<file path="src/rtl/mc_control_unit_if.sv">
// ============================================================================
// mc_control_unit_if : control-unit <-> datapath signal bundle
// Rev 1.0
// ============================================================================
`default_nettype none

interface mc_control_unit_if #(
  parameter int OPCODE_W = 4,
  parameter int WAIT_W   = 8
);
  logic [OPCODE_W-1:0] opcode;
  logic                mem_ready;
  logic                alu_done;
  logic                resume;

  logic                reg_write;
  logic                mem_read;
  logic                mem_write;
  logic                alu_enable;
  logic                alu_start;
  logic                pc_enable;
  logic                halt;
  logic                fault;
  logic [2:0]          state;
  logic [WAIT_W-1:0]   wait_cnt;

  // master: the control unit, which drives the strobes
  modport master (
    input  opcode, mem_ready, alu_done, resume,
    output reg_write, mem_read, mem_write, alu_enable, alu_start,
           pc_enable, halt, fault, state, wait_cnt
  );

  // slave: the datapath / instruction source
  modport slave (
    output opcode, mem_ready, alu_done, resume,
    input  reg_write, mem_read, mem_write, alu_enable, alu_start,
           pc_enable, halt, fault, state, wait_cnt
  );
endinterface

`default_nettype wire

</file>
<file path="src/rtl/mc_control_unit.sv">
// ============================================================================
// mc_control_unit : multi-cycle instruction sequencer with memory/ALU waits
// Rev 1.0
// ============================================================================
`default_nettype none

module mc_control_unit #(
  parameter int                  OPCODE_W  = 4,
  parameter logic [OPCODE_W-1:0] OP_LOAD   = 4'b0011,
  parameter logic [OPCODE_W-1:0] OP_STORE  = 4'b0100,
  parameter logic [OPCODE_W-1:0] OP_CRYPTO = 4'b0101,
  parameter logic [OPCODE_W-1:0] OP_HALT   = 4'b1111,
  parameter int                  WAIT_W    = 8,
  parameter int unsigned         TIMEOUT   = 200
) (
  input  wire logic           clk,
  input  wire logic           reset,
  mc_control_unit_if.master   bus
);

  typedef enum logic [2:0] {
    S_FETCH     = 3'd0,
    S_DECODE    = 3'd1,
    S_EXECUTE   = 3'd2,
    S_MEM       = 3'd3,
    S_WRITEBACK = 3'd4,
    S_HALT      = 3'd5,
    S_ALU_WAIT  = 3'd6,
    S_FAULT     = 3'd7
  } state_e;

  localparam bit C_TO_EN = (TIMEOUT != 0);

  state_e              state_q, state_d;
  logic [WAIT_W-1:0]   wait_cnt_q, wait_cnt_d;
  logic                timeout_hit;

  assign timeout_hit = C_TO_EN && (32'(wait_cnt_q) == TIMEOUT);

  always_comb begin
    state_d = state_q;
    unique case (state_q)
      S_FETCH:   state_d = S_DECODE;
      S_DECODE:  state_d = S_EXECUTE;
      S_EXECUTE: begin
        if (bus.opcode == OP_LOAD || bus.opcode == OP_STORE) state_d = S_MEM;
        else if (bus.opcode == OP_CRYPTO)                    state_d = S_ALU_WAIT;
        else if (bus.opcode == OP_HALT)                      state_d = S_HALT;
        else                                                 state_d = S_WRITEBACK;
      end
      // Completion is tested first so it beats a coincident timeout
      S_MEM: begin
        if (bus.mem_ready)     state_d = S_WRITEBACK;
        else if (timeout_hit)  state_d = S_FAULT;
      end
      S_ALU_WAIT: begin
        if (bus.alu_done)      state_d = S_WRITEBACK;
        else if (timeout_hit)  state_d = S_FAULT;
      end
      S_WRITEBACK: state_d = S_FETCH;
      S_HALT:      if (bus.resume) state_d = S_FETCH;
      S_FAULT:     state_d = S_FAULT;
      default:     state_d = S_FETCH;
    endcase

    // Counter restarts on each fresh entry into a wait state and saturates
    wait_cnt_d = '0;
    if ((state_d == S_MEM || state_d == S_ALU_WAIT) && state_d == state_q) begin
      wait_cnt_d = (wait_cnt_q == '1) ? wait_cnt_q : wait_cnt_q + WAIT_W'(1);
    end
  end

  always_ff @(posedge clk or posedge reset) begin
    if (reset) begin
      state_q    <= S_FETCH;
      wait_cnt_q <= '0;
    end else begin
      state_q    <= state_d;
      wait_cnt_q <= wait_cnt_d;
    end
  end

  // Strobes decode straight from the state register so reset clears them at once
  always_comb begin
    bus.reg_write  = 1'b0;
    bus.mem_read   = 1'b0;
    bus.mem_write  = 1'b0;
    bus.alu_enable = 1'b0;
    bus.alu_start  = 1'b0;
    bus.pc_enable  = 1'b0;
    bus.halt       = 1'b0;
    bus.fault      = 1'b0;
    unique case (state_q)
      S_EXECUTE: begin
        bus.alu_enable = 1'b1;
        bus.alu_start  = (bus.opcode == OP_CRYPTO);
      end
      S_MEM: begin
        bus.mem_read  = (bus.opcode == OP_LOAD);
        bus.mem_write = (bus.opcode == OP_STORE);
      end
      S_ALU_WAIT:  bus.alu_enable = 1'b1;
      S_WRITEBACK: begin
        bus.pc_enable = 1'b1;
        bus.reg_write = (bus.opcode != OP_STORE);
      end
      S_HALT: begin
        bus.halt      = 1'b1;
        bus.pc_enable = bus.resume;
      end
      S_FAULT:     bus.fault = 1'b1;
      default:     ;
    endcase
  end

  assign bus.state    = state_q;
  assign bus.wait_cnt = wait_cnt_q;

endmodule

`default_nettype wire

</file>
<file path="src/flat_wrapper.sv">
// flat-port wrapper written by rule: the top's interface ports become plain ports
module mc_control_unit_flat 
#(
  parameter int                  OPCODE_W  = 4,
  parameter logic [OPCODE_W-1:0] OP_LOAD   = 4'b0011,
  parameter logic [OPCODE_W-1:0] OP_STORE  = 4'b0100,
  parameter logic [OPCODE_W-1:0] OP_CRYPTO = 4'b0101,
  parameter logic [OPCODE_W-1:0] OP_HALT   = 4'b1111,
  parameter int                  WAIT_W    = 8,
  parameter int unsigned         TIMEOUT   = 200
)
  (clk, reset, bus_opcode, bus_mem_ready, bus_alu_done, bus_resume, bus_reg_write, bus_mem_read, bus_mem_write, bus_alu_enable, bus_alu_start, bus_pc_enable, bus_halt, bus_fault, bus_state, bus_wait_cnt);
  mc_control_unit_if #(.OPCODE_W(OPCODE_W), .WAIT_W(WAIT_W)) bus_i ();
  input  wire logic clk;
  input  wire logic reset;
  input wire logic [$bits(bus_i.opcode)-1:0] bus_opcode;
  input wire logic [$bits(bus_i.mem_ready)-1:0] bus_mem_ready;
  input wire logic [$bits(bus_i.alu_done)-1:0] bus_alu_done;
  input wire logic [$bits(bus_i.resume)-1:0] bus_resume;
  output wire logic [$bits(bus_i.reg_write)-1:0] bus_reg_write;
  output wire logic [$bits(bus_i.mem_read)-1:0] bus_mem_read;
  output wire logic [$bits(bus_i.mem_write)-1:0] bus_mem_write;
  output wire logic [$bits(bus_i.alu_enable)-1:0] bus_alu_enable;
  output wire logic [$bits(bus_i.alu_start)-1:0] bus_alu_start;
  output wire logic [$bits(bus_i.pc_enable)-1:0] bus_pc_enable;
  output wire logic [$bits(bus_i.halt)-1:0] bus_halt;
  output wire logic [$bits(bus_i.fault)-1:0] bus_fault;
  output wire logic [$bits(bus_i.state)-1:0] bus_state;
  output wire logic [$bits(bus_i.wait_cnt)-1:0] bus_wait_cnt;
  assign bus_i.opcode = bus_opcode;
  assign bus_i.mem_ready = bus_mem_ready;
  assign bus_i.alu_done = bus_alu_done;
  assign bus_i.resume = bus_resume;
  assign bus_reg_write = bus_i.reg_write;
  assign bus_mem_read = bus_i.mem_read;
  assign bus_mem_write = bus_i.mem_write;
  assign bus_alu_enable = bus_i.alu_enable;
  assign bus_alu_start = bus_i.alu_start;
  assign bus_pc_enable = bus_i.pc_enable;
  assign bus_halt = bus_i.halt;
  assign bus_fault = bus_i.fault;
  assign bus_state = bus_i.state;
  assign bus_wait_cnt = bus_i.wait_cnt;
  mc_control_unit #(.OPCODE_W(OPCODE_W), .OP_LOAD(OP_LOAD), .OP_STORE(OP_STORE), .OP_CRYPTO(OP_CRYPTO), .OP_HALT(OP_HALT), .WAIT_W(WAIT_W), .TIMEOUT(TIMEOUT)) u_core (.clk(clk), .reset(reset), .bus(bus_i));
endmodule
</file>
<file path="config.mk">
export PLATFORM = asap7
export DESIGN_NAME = mc_control_unit_flat
export DESIGN_NICKNAME = d
export VERILOG_FILES = /design/src/rtl/mc_control_unit_if.sv /design/src/rtl/mc_control_unit.sv /design/src/flat_wrapper.sv
export SDC_FILE = /design/constraint.sdc
export NUM_CORES = 1
export LEC_CHECK = 0
export ABC_AREA = 1
export BUFFER_PORTS_ARGS = -buffer_cell BUFx2_ASAP7_75t_R
export CAP_MARGIN = 25
export CORE_MARGIN = 1.5
export CORE_UTILIZATION = 51
export CORNER = BC
export CTS_BUF_LIST = BUFx4_ASAP7_75t_R BUFx8_ASAP7_75t_R BUFx16f_ASAP7_75t_R
export DETAILED_ROUTE_END_ITERATION = 10
export PLACE_DENSITY = 0.79
export SYNTH_ARGS = -nofsm -noshare
export SYNTH_HDL_FRONTEND = slang
export SYNTH_SLANG_ARGS = --single-unit
</file>
<file path="constraint.sdc">
# times in ps, capacitances in fF
create_clock -name clk -period 304 [get_ports clk]
set_input_delay 30.4 -clock clk [delete_from_list [all_inputs] [get_ports clk]]
set_output_delay 30.4 -clock clk [all_outputs]
set_load 2 [all_outputs]
</file>
==> results of run 1 <==
## synthesized netlist by cell type, drive strengths merged
| cell type | count |
|---|---|
| INV | 23 |
| AO21 | 3 |
| AND4 | 1 |
| OR2 | 1 |
| BUF | 3 |
| NOR3 | 3 |
| TIEHI | 1 |
| AND3 | 3 |
| NAND3 | 3 |
| DFFASRHQN | 11 |
| XOR2 | 3 |
| NAND2 | 20 |
| AND2 | 10 |
| OAI21 | 7 |
| OA21 | 1 |
| NOR2 | 27 |
| AOI21 | 2 |
## sequential cells by signal (all words and copies together), names as in the netlist
signal,cells
u_core.bus.wait_cnt,8
u_core.bus.state,3
## stage by stage
| stage | hold WS [ps] | utilization, % |
|---|---|---|
| after global routing | 8.20 | 66.1 |
| final | 7.54 | 66.1 |
| after CTS | 7.96 | 66.1 |
| after global placement | 45.1 | 64.6 |
| after detailed placement | 45.0 | 64.6 |
| after floorplan | 30.0 | - |
## power groups by stage
stage / combinational, mW / sequential [mW] / clock, mW
after floorplan: 0.00541 / 0.0349 / 0
final: 0.00928 / 0.0341 / 0.0492
after global routing: 0.00976 / 0.0340 / 0.0518
after detailed placement: 0.00922 / 0.0349 / 0
after CTS: 0.00923 / 0.0341 / 0.0496
after global placement: 0.00907 / 0.0349 / 0
## final cells by class
class | instances | area share [%]
clock buffer | 4 | 2.30
inverter | 23 | 6.49
multi-input combinational | 84 | 47.7
sequential | 11 | 23.5
tap | 38 | 6.24
tie | 11 | 2.71
timing repair buffer | 27 | 11.1
## kinds of logic (layout without fill, tap and decap cells)
group                  count (synthesis)  count (layout)
AO/OA/AOI/OAI                         13              13
flip-flops                            11              11
buffers and inverters                 26              54
XOR/XNOR                               3               3
other                                  1              11
AND/OR/NAND/NOR                       68              68
## placed cells by master (no fill, tap or decap)
cell type,n
XOR2x2,3
OR2x2,1
INVx2,2
DFFASRHQNx1,11
INVx3,2
NAND2x2,1
BUFx2,27
AO21x1,3
OA21x2,1
NOR2x2,1
INVx1,18
NOR3x1,3
INVx5,1
AND2x4,1
AND2x2,9
NOR2x1,26
NAND2x1,19
NAND3x1,3
AOI21x1,2
AND3x1,3
TIEHIx1,11
AND4x1,1
BUFx4,4
OAI21x1,7
## layer usage
metal / vias to the layer above / GRT usage (%) / routed length (µm)
M6: 0 / 0 / 0
M4: 21 / 2.60 / 21
M1: 427 / - / -
M5: 0 / 1.48 / 16
M3: 48 / 10.2 / 127
M2: 527 / 9.89 / 91
M7: - / 0 / 0
## how the worst max path moves through the flow
| stage | startpoint | end |
|---|---|---|
| 3_5_place_dp | u_core.bus.state[1]$_DFF_PP0_ | bus_pc_enable |
| 3_3_place_gp | u_core.bus.state[2]$_DFF_PP0_ | bus_pc_enable |
| 5_1_grt | u_core.bus.state[1]$_DFF_PP0_ | bus_pc_enable |
| 6_report | u_core.bus.state[1]$_DFF_PP0_ | bus_pc_enable |
| 4_1_cts | u_core.bus.state[1]$_DFF_PP0_ | bus_pc_enable |
| 2_1_floorplan | u_core.bus.state[0]$_DFF_PP0_ | u_core.bus.wait_cnt[2]$_DFFE_PP0P_ |
## worst reg2reg max path, stage delays in order (launching register included)
cell	delay (ps)
DFFASRHQNx1	74
INVx2	23
AND2x4	19
AOI21x1	7
NAND2x1	14
NOR2x1	13
NOR2x1	11
OAI21x1	26
NOR2x1	14
==> reports/metrics.yaml, run 1 <==
outcome:
  status: "finished clean"
route:
  vias: 1023
  drt_iter0_drc: 3
  wl_per_cell_um: 1.29
  ant_nets: 0
  via_per_inst: 5.17
  drc: 0
  dr.pass1.iters: 2
  wirelength_um: 256
final_layout:
  multi_input_area_um2: 8.47
  area_growth_pct: 25.2
  fillers: 162
  layout.nets: 170
  layout-drive-gt1-share_pct: 33.1
  design_area_um2: 17.8
  antenna_cells: 0
  finalNonFillerCells: 198
  regArea_um2: 4.17
timing:
  fmax_ghz: 3.93
  slew_viol_final: 0
  fin_ws_ps: 49.6
  clock_skew_ps: 1.28
  worst_pin_slew_ps: 78.8
  setup_violations: 0
  period_needed_ps: 254
  max_slew_margin_pct: 75.4
  rsz0062_at_grt: "no"
  fin_crit_sh_pct: 83.7
  fin_tns_setup_ps: 0
  hold_violations: 0
cts:
  cts-root-buf: "BUFx4"
  clock_path_buffers: 2
  clkSinkCount: 11
  cts_made_buffers: 3
  path_clk_slew_ps: 12
  cts_tree: "done"
  htreeDepth: 1
  cts_hold_buf: 0
  cts_setup_buffers: 0
  cts_resized: 0
  clock_latency_ps: 36
setup_path:
  cpLargestDelayFamily: "flip-flops"
  path_class: "flop to output pin"
  cp-start-kind: "flop"
  cp_max_fo: 9
  crit_path_max_incr_delay_ps: 74
  reg2reg_slack_ps: 88
  arrival_ps: 224
  cp_slowest_cell: "DFFASRHQNx1"
  cp_num_buf_inv: 2
  cp_num_cells: 7
  reg2regPathDepth: 8
  path_cells: "INVx2 -> OAI21x1 -> AND2x2 -> OAI21x1 -> NOR2x1 -> AND2x2 -> BUFx2"
  r2r_start: "u_core.bus.state[1]$_DFF_PP0_"
  worst_ep_required_time_ps: 274
  cp-end-kind: "output pin"
  worst_r2r_endpoint: "u_core.bus.wait_cnt[4]$_DFFE_PP0P_"
floorplanning:
  die_area_um2: 68.5
  initial_core_util_pct: 52.8
  rows: 19
  core_um2: 26.9
  ios: 28
  die_h_um: 8.27
  die_w_um: 8.27
placed_design:
  post-place-ws_ps: 87.4
  port_buffers: 27
  postPlaceCellArea_um2: 17.4
  hpwl_um: 229
  placed_cells: 194
  gp_congestion: 0.529
logic_synthesis:
  post-synth-top-area-cell: "DFFASRHQNx1"
  yosysTopAreaCellShare_pct: 29.4
  synth.top_cells.by_area: "DFFASRHQNx1 29%, NOR2x1 16%, NAND2x1 12%"
  synth_comb_area_leader: "simple AND/OR/NAND/NOR gates"
  synthCells: 122
  synth-simple-area-share_pct: 46.4
  synth_compound_area_share_pct: 9.97
  seq_area_frac_synth_pct: 29.4
  synth_xor_area_share_pct: 3.39
  synth_warnings: 1
  netlist_area_um2: 14.2
  synth.distinct_cells: 25
  avgSynthCellArea_um2: 0.116
  ys_seq_elements: 11
  synth_adder_area_share_pct: 0
global_routing:
  overflow: 0
  grt_pass1_wl_um: 448
  grtUsageTotal_pct: 4.97
  grt_max_degree: 12
  grt_pass1_vias: 1067
pwr:
  p_comb_share_pct: 10.0
  p_leak_nw: 10.2
  power.total_mw: 0.0926
  seqPwrFrac_pct: 36.8
  p_sw_mw: 0.0240
  switching_share_pct: 25.9
  p_per_area_nw_per_um2: 5210
  ir_drop_mv: 3.39
  clkPwrFrac_pct: 53.2
  p_int_mw: 0.0686
job:
  cap_violations: 0
worst_hold_path:
  hp-class: "input pin to asynchronous set/reset pin"
Power figures use the tool's default switching activity.
==> run 2: changes to the inputs <==
--- a/config.mk
+++ b/config.mk
@@ -9,11 +9,11 @@
 export BUFFER_PORTS_ARGS = -buffer_cell BUFx2_ASAP7_75t_R
 export CAP_MARGIN = 25
 export CORE_MARGIN = 1.5
-export CORE_UTILIZATION = 51
+export CORE_UTILIZATION = 48
 export CORNER = BC
 export CTS_BUF_LIST = BUFx4_ASAP7_75t_R BUFx8_ASAP7_75t_R BUFx16f_ASAP7_75t_R
 export DETAILED_ROUTE_END_ITERATION = 10
-export PLACE_DENSITY = 0.79
+export PLACE_DENSITY = 0.78
 export SYNTH_ARGS = -nofsm -noshare
 export SYNTH_HDL_FRONTEND = slang
 export SYNTH_SLANG_ARGS = --single-unit
==> constraint.sdc (replaced) <==
# times in ps, capacitances in fF
create_clock -name clk -period 230 [get_ports clk]
set_input_delay 23 -clock clk [delete_from_list [all_inputs] [get_ports clk]]
set_output_delay 23 -clock clk [all_outputs]
set_load 2 [all_outputs]
==> reports/metrics.yaml, run 2 (synthesized netlist as in run 1, its figures left out) <==
global_routing:
  grt_pass1_vias: 1124  # +5.3%
  grtUsageTotal_pct: 5.11  # +0.14 points
  overflow: 0  # unchanged
  grt_max_degree: 12  # unchanged
  grt_pass1_wl_um: 468  # +4.5%
cts:
  cts_tree: "done"
  clock_latency_ps: 36  # about the same
  clock_path_buffers: 2  # unchanged
  clkSinkCount: 11  # unchanged
  cts_hold_buf: 0  # unchanged
  htreeDepth: 1  # unchanged
  cts-root-buf: "BUFx4"
  path_clk_slew_ps: 12  # about the same
  cts_made_buffers: 3  # unchanged
floorplanning:
  core_um2: 27.7  # +3.1%
  die_area_um2: 71.2  # +4.0%
  ios: 28  # unchanged
  initial_core_util_pct: 51.2  # -1.6 points
  die_w_um: 8.44  # +2.0%
  die_h_um: 8.44  # +2.0%
  rows: 19  # unchanged
route:
  wl_m3_um: 147  # +16%
  wl_per_cell_um: 1.33  # +2.9%
  m4_wirelength_um: 25  # +19%
  via_per_inst: 5.11  # -1.2%
  dr.pass1.iters: 2  # unchanged
  drt_iter0_drc: 11  # +8
  wl_m2_um: 90  # -1.1%
  vias: 1067  # +4.3%
  drc: 0  # unchanged
  wirelength_um: 278  # +8.6%
  ant_nets: 0  # unchanged
timing:
  rsz0062_at_grt: "no"
  hold_violations: 0  # unchanged
  period_needed_ps: 223
  fin_tns_setup_ps: 0  # unchanged
  setup_violations: 0  # unchanged
  fin_crit_sh_pct: 97.0
  slew_viol_final: 0  # unchanged
  fin_ws_ps: 7.00  # -42.6 ps
  max_slew_margin_pct: 78.9  # +3.6 points
  worst_pin_slew_ps: 67.4  # -11.4 ps
  clock_skew_ps: 1.01  # -0.273 ps
  fmax_ghz: 4.48
placed_design:
  post-place-ws_ps: 20.1  # -67.3 ps
  port_buffers: 27  # unchanged
  hpwl_um: 236  # +3.2%
  gp_congestion: 0.485  # -8.2%
setup_path:
  cp_max_fo: 5  # -4
  worst_ep_required_time_ps: 207  # -67 ps
  arrival_ps: 200  # -24 ps
  cp-start-kind: "flop"
  path_class: "flop to output pin"
  cp-end-kind: "output pin"
final_layout:
  mostFrequentLayoutCells: "27 x BUFx2, 25 x NOR2x1, 19 x NAND2x1"
  layout.nets: 181  # +6.5%
  area_growth_pct: 32.9
  largest_reg_flops: 8  # unchanged
  antenna_cells: 0  # unchanged
  layout_commonest_cell: "BUFx2"
  multi_input_area_um2: 8.53  # +0.69%
  layout-drive-gt1-share_pct: 38.6  # +5.5 points
  regArea_um2: 4.17  # unchanged
  fillers: 164  # +1.2%
pwr:
  p_per_area_nw_per_um2: 6530  # +25%
  ir_drop_mv: 3.46  # +2.2%
  p_leak_nw: 11.7  # +14%
  power.total_mw: 0.123  # +33%
worst_hold_path:
  hp-class: "input pin to asynchronous set/reset pin"
outcome:
  status: "finished clean"
job:
  cap_violations: 0  # unchanged
## run 2: cell count changes in the layout (fill, tap and decap cells not counted), sizes merged
| cell | change |
|---|---|
| BUF | +11 |
## run 2: power by group
part	internal [mW]	leakage (nW)	total (mW)	switching (mW)
clock network	0.0413	0.304	0.0659	0.0246
logic	0.00432	10.2	0.0123	0.00793
registers	0.0450	1.18	0.0450	0
## run 2: path summary, 6_finish.rpt
path | startpoint | end | slack [ps] | depth (start not counted)
worst min-delay path | reset | u_core.bus.wait_cnt[5]$_DFFE_PP0P_ | 0.2 | 2
worst min register to register | u_core.bus.wait_cnt[1]$_DFFE_PP0P_ | u_core.bus.wait_cnt[1]$_DFFE_PP0P_ | 63 | 3
max in group asynchronous | reset | u_core.bus.wait_cnt[7]$_DFFE_PP0P_ | 217 | 2
worst max register to register | u_core.bus.state[2]$_DFF_PP0_ | u_core.bus.wait_cnt[0]$_DFFE_PP0P_ | 20 | 11
min in group clk | bus_alu_done | u_core.bus.state[1]$_DFF_PP0_ | 28 | 6
worst max-delay path | u_core.bus.state[0]$_DFF_PP0_ | bus_pc_enable | 7 | 9
## run 2: layout make-up
class,count,area share [%]
clock buffers,4,2.17
inverters,23,6.19
multi-input cells,84,45.2
flip-flops and latches,11,22.1
well taps,38,5.88
tie cells,11,2.55
repair buffers,38,15.9
## run 2: metrics by stage
step / cell area, µm² / hold slack (ps) / util [%] / std cells
after CTS: 18.3 / 0.905 / 66.2 / 204
after global placement: 17.5 / 37.5 / 63.3 / 196
final: 18.9 / 0.241 / 68.1 / 209
after detailed placement: 17.5 / 37.8 / 63.3 / 196
after floorplan: 14.6 / 22.6 / - / 132
after global routing: 18.9 / 2.66 / 68.1 / 209
## run 2: metal layers
layer	part of all wire [%]	track usage, %
M7	0	0
M6	0	0
M5	5.0	2.16
M4	9.0	1.71
M3	53	10.8
M2	32	10.1
## run 2: repair_timing
item                                    in CTS  in global routing
pin swaps                                    0                  2
setup buffers                                4                  5
resized for setup                            0                  2
endpoints found under the setup margin       1                  1
## run 2: worst max-delay path: stages, from the launching register on
cell and delay (ps):
DFFASRHQNx1 42, BUFx6f 18, INVx5 9, NOR2x1 10, NAND2x1 9, AND2x2 17, OAI21x1 11, NOR2x1 15
AND2x2 16, BUFx2 14
==> run 3: changes to the inputs <==
--- a/config.mk
+++ b/config.mk
@@ -9,11 +9,13 @@
 export BUFFER_PORTS_ARGS = -buffer_cell BUFx2_ASAP7_75t_R
 export CAP_MARGIN = 25
 export CORE_MARGIN = 1.5
-export CORE_UTILIZATION = 48
+export CORE_UTILIZATION = 51
 export CORNER = BC
 export CTS_BUF_LIST = BUFx4_ASAP7_75t_R BUFx8_ASAP7_75t_R BUFx16f_ASAP7_75t_R
+export CTS_CLUSTER_SIZE = 30
 export DETAILED_ROUTE_END_ITERATION = 10
-export PLACE_DENSITY = 0.78
+export PLACE_DENSITY = 0.79
 export SYNTH_ARGS = -nofsm -noshare
 export SYNTH_HDL_FRONTEND = slang
 export SYNTH_SLANG_ARGS = --single-unit
+export TNS_END_PERCENT = 5
==> constraint.sdc (replaced) <==
# times in ps, capacitances in fF
create_clock -name clk -period 211 [get_ports clk]
set_input_delay 21.1 -clock clk [delete_from_list [all_inputs] [get_ports clk]]
set_output_delay 21.1 -clock clk [all_outputs]
set_load 2 [all_outputs]
==> reports/metrics.yaml, run 3 (synthesized netlist as in run 1, its figures left out) <==
outcome:
  status: "complete, but fails checks"
  violations: "setup timing"
timing:
  hold-worst-slack_ps: 11.3  # +11.0 ps
  fin_tns_setup_ps: -5.04  # -5.04 ps
  period_needed_ps: 216
  max_slew_margin_pct: 78.5  # -0.47 points
  slew_viol_final: 0  # unchanged
  setup_violations: 1  # +1
  fmax_ghz: 4.63
  clock_skew_ps: 1.40  # +0.388 ps
  fin_ws_ps: -5.04  # -12.0 ps
  fin_crit_sh_pct: 102
  worst_pin_slew_ps: 68.9  # +1.50 ps
  hold_violations: 0  # unchanged
  rsz0062_at_grt: "yes"
floorplanning:
  initial_core_util_pct: 52.8  # +1.6 points
  core_um2: 26.9  # -3.0%
  die_area_um2: 68.5  # -3.8%
  ios: 28  # unchanged
  die_h_um: 8.27  # -1.9%
  die_w_um: 8.27  # -1.9%
  rows: 19  # unchanged
cts:
  cts_made_buffers: 3  # unchanged
  clkSinkCount: 11  # unchanged
  htreeDepth: 1  # unchanged
  path_clk_slew_ps: 12  # about the same
  cts_tree: "done"
  cts-root-buf: "BUFx4"
  clock_latency_ps: 36  # about the same
  clock_path_buffers: 2  # unchanged
pwr:
  ir_drop_mv: 5.13  # +48%
  p_leak_nw: 13.2  # +13%
  p_comb_share_pct: 10.3  # +0.3 points
  p_sw_mw: 0.0357  # +10%
  p_per_area_nw_per_um2: 6780  # +3.7%
  switching_share_pct: 26.5  # +0.11 points
  seqPwrFrac_pct: 36.4  # -0.2 points
  p_int_mw: 0.0991  # +9.4%
  clkPwrFrac_pct: 53.3  # -0.2 points
  power.total_mw: 0.135  # +9.5%
route:
  vias: 1089  # +2.1%
  drt_iter0_drc: 12  # +1
  drc: 0  # unchanged
  wirelength_um: 289  # +4.0%
  ant_nets: 0  # unchanged
  dr.pass1.iters: 2  # unchanged
  wl_per_cell_um: 1.33  # -0.33%
  via_per_inst: 5.00  # -2.2%
final_layout:
  fillers: 151  # -7.9%
  layout.nets: 190  # +5.0%
  largest_reg_flops: 8  # unchanged
  layout_commonest_cell: "BUFx2"
  area_growth_pct: 40.3
  layout-drive-gt1-share_pct: 43.3  # +4.7 points
  mostFrequentLayoutCells: "27 x BUFx2, 24 x NOR2x1, 18 x NAND2x1"
  antenna_cells: 0  # unchanged
setup_path:
  worst_ep_required_time_ps: 190  # -17 ps
  cp-start-kind: "flop"
  arrival_ps: 195  # -5 ps
  cp_max_fo: 5  # unchanged
  path_class: "flop to output pin"
  cp-end-kind: "output pin"
job:
  cap_violations: 0  # unchanged
placed_design:
  port_buffers: 27  # unchanged
  hpwl_um: 232  # -1.4%
  gp_congestion: 0.500  # +3.0%
global_routing:
  grtUsageTotal_pct: 5.38  # +0.27 points
  overflow: 0  # unchanged
  grt_pass1_wl_um: 475  # +1.5%
  grt_max_degree: 12  # unchanged
  grt_pass1_vias: 1037  # -7.7%
worst_hold_path:
  hp-class: "input pin to asynchronous set/reset pin"
## run 3: cell type report
type / count / area (µm²) / area share [%]
Multi-Input combinational cell: 84 / 8.65 / 43.4
Tie cell: 11 / 0.481 / 2.42
Tap cell: 38 / 1.11 / 5.57
Timing Repair Buffer: 47 / 3.89 / 19.6
Clock buffer: 4 / 0.408 / 2.05
Inverter: 23 / 1.20 / 6.01
Sequential cell: 11 / 4.17 / 21.0
## run 3: worst max-delay path, cell delays in order, from the launching register on
cell and delay (ps):
DFFASRHQNx1 42, BUFx6f 18, INVx6 9, NOR2x2 9, NAND2x1 8, AND2x2 17, OAI21x1 11, NOR2x1 14
AND2x2 16, BUFx3 13
## run 3: power by group through the flow
| stage | Sequential [mW] | Clock [mW] | Combinational (mW) |
|---|---|---|---|
| after floorplan | 0.0502 | 0 | 0.00778 |
| after detailed placement | 0.0502 | 0 | 0.0133 |
| final | 0.0491 | 0.0719 | 0.0139 |
| after global placement | 0.0502 | 0 | 0.0130 |
| after global routing | 0.0490 | 0.0752 | 0.0148 |
| after CTS | 0.0491 | 0.0726 | 0.0138 |
## run 3: path summary, 6_finish.rpt
check / from / end / slack, ps / depth (start not counted)
max reg2reg: u_core.bus.wait_cnt[1]$_DFFE_PP0P_ / u_core.bus.wait_cnt[2]$_DFFE_PP0P_ / 8 / 8
min reg2reg: u_core.bus.wait_cnt[0]$_DFFE_PP0P_ / u_core.bus.wait_cnt[1]$_DFFE_PP0P_ / 61 / 3
min in group clk: bus_alu_done / u_core.bus.state[1]$_DFF_PP0_ / 25 / 6
min: reset / u_core.bus.wait_cnt[7]$_DFFE_PP0P_ / 11 / 3
max: u_core.bus.state[0]$_DFF_PP0_ / bus_pc_enable / -5 / 9
max in group asynchronous: reset / u_core.bus.wait_cnt[3]$_DFFE_PP0P_ / 187 / 3
## run 3: metal layers
layer	part of all wire, %	track usage (%)	up-vias	routed length, µm
M3	51	11.6	54	148
M2	34	10.5	543	98
M6	0	0	0	0
M7	0	0	-	0
M1	-	-	467	-
M5	5.2	1.35	0	15
M4	9.3	2.54	25	27
## run 3: timing repair
action,CTS,global route
setup buffers,7,9
pin swaps,2,1
hold endpoints to repair,11,0
hold buffers,1,0
endpoints found under the setup margin,1,1
resized for setup,6,2
## run 3: per-stage QoR
step | cells | cell area (µm²) | util (%) | setup slack, ps
global route | 218 | 19.9 | 74.1 | -11.2
detailed placement | 197 | 17.7 | 65.8 | 2.74
global placement | 197 | 17.7 | 65.8 | 8.10
finish | 218 | 19.9 | 74.1 | -5.04
CTS | 209 | 19.0 | 70.9 | -6.03
floorplan | 132 | 14.6 | - | 13.2
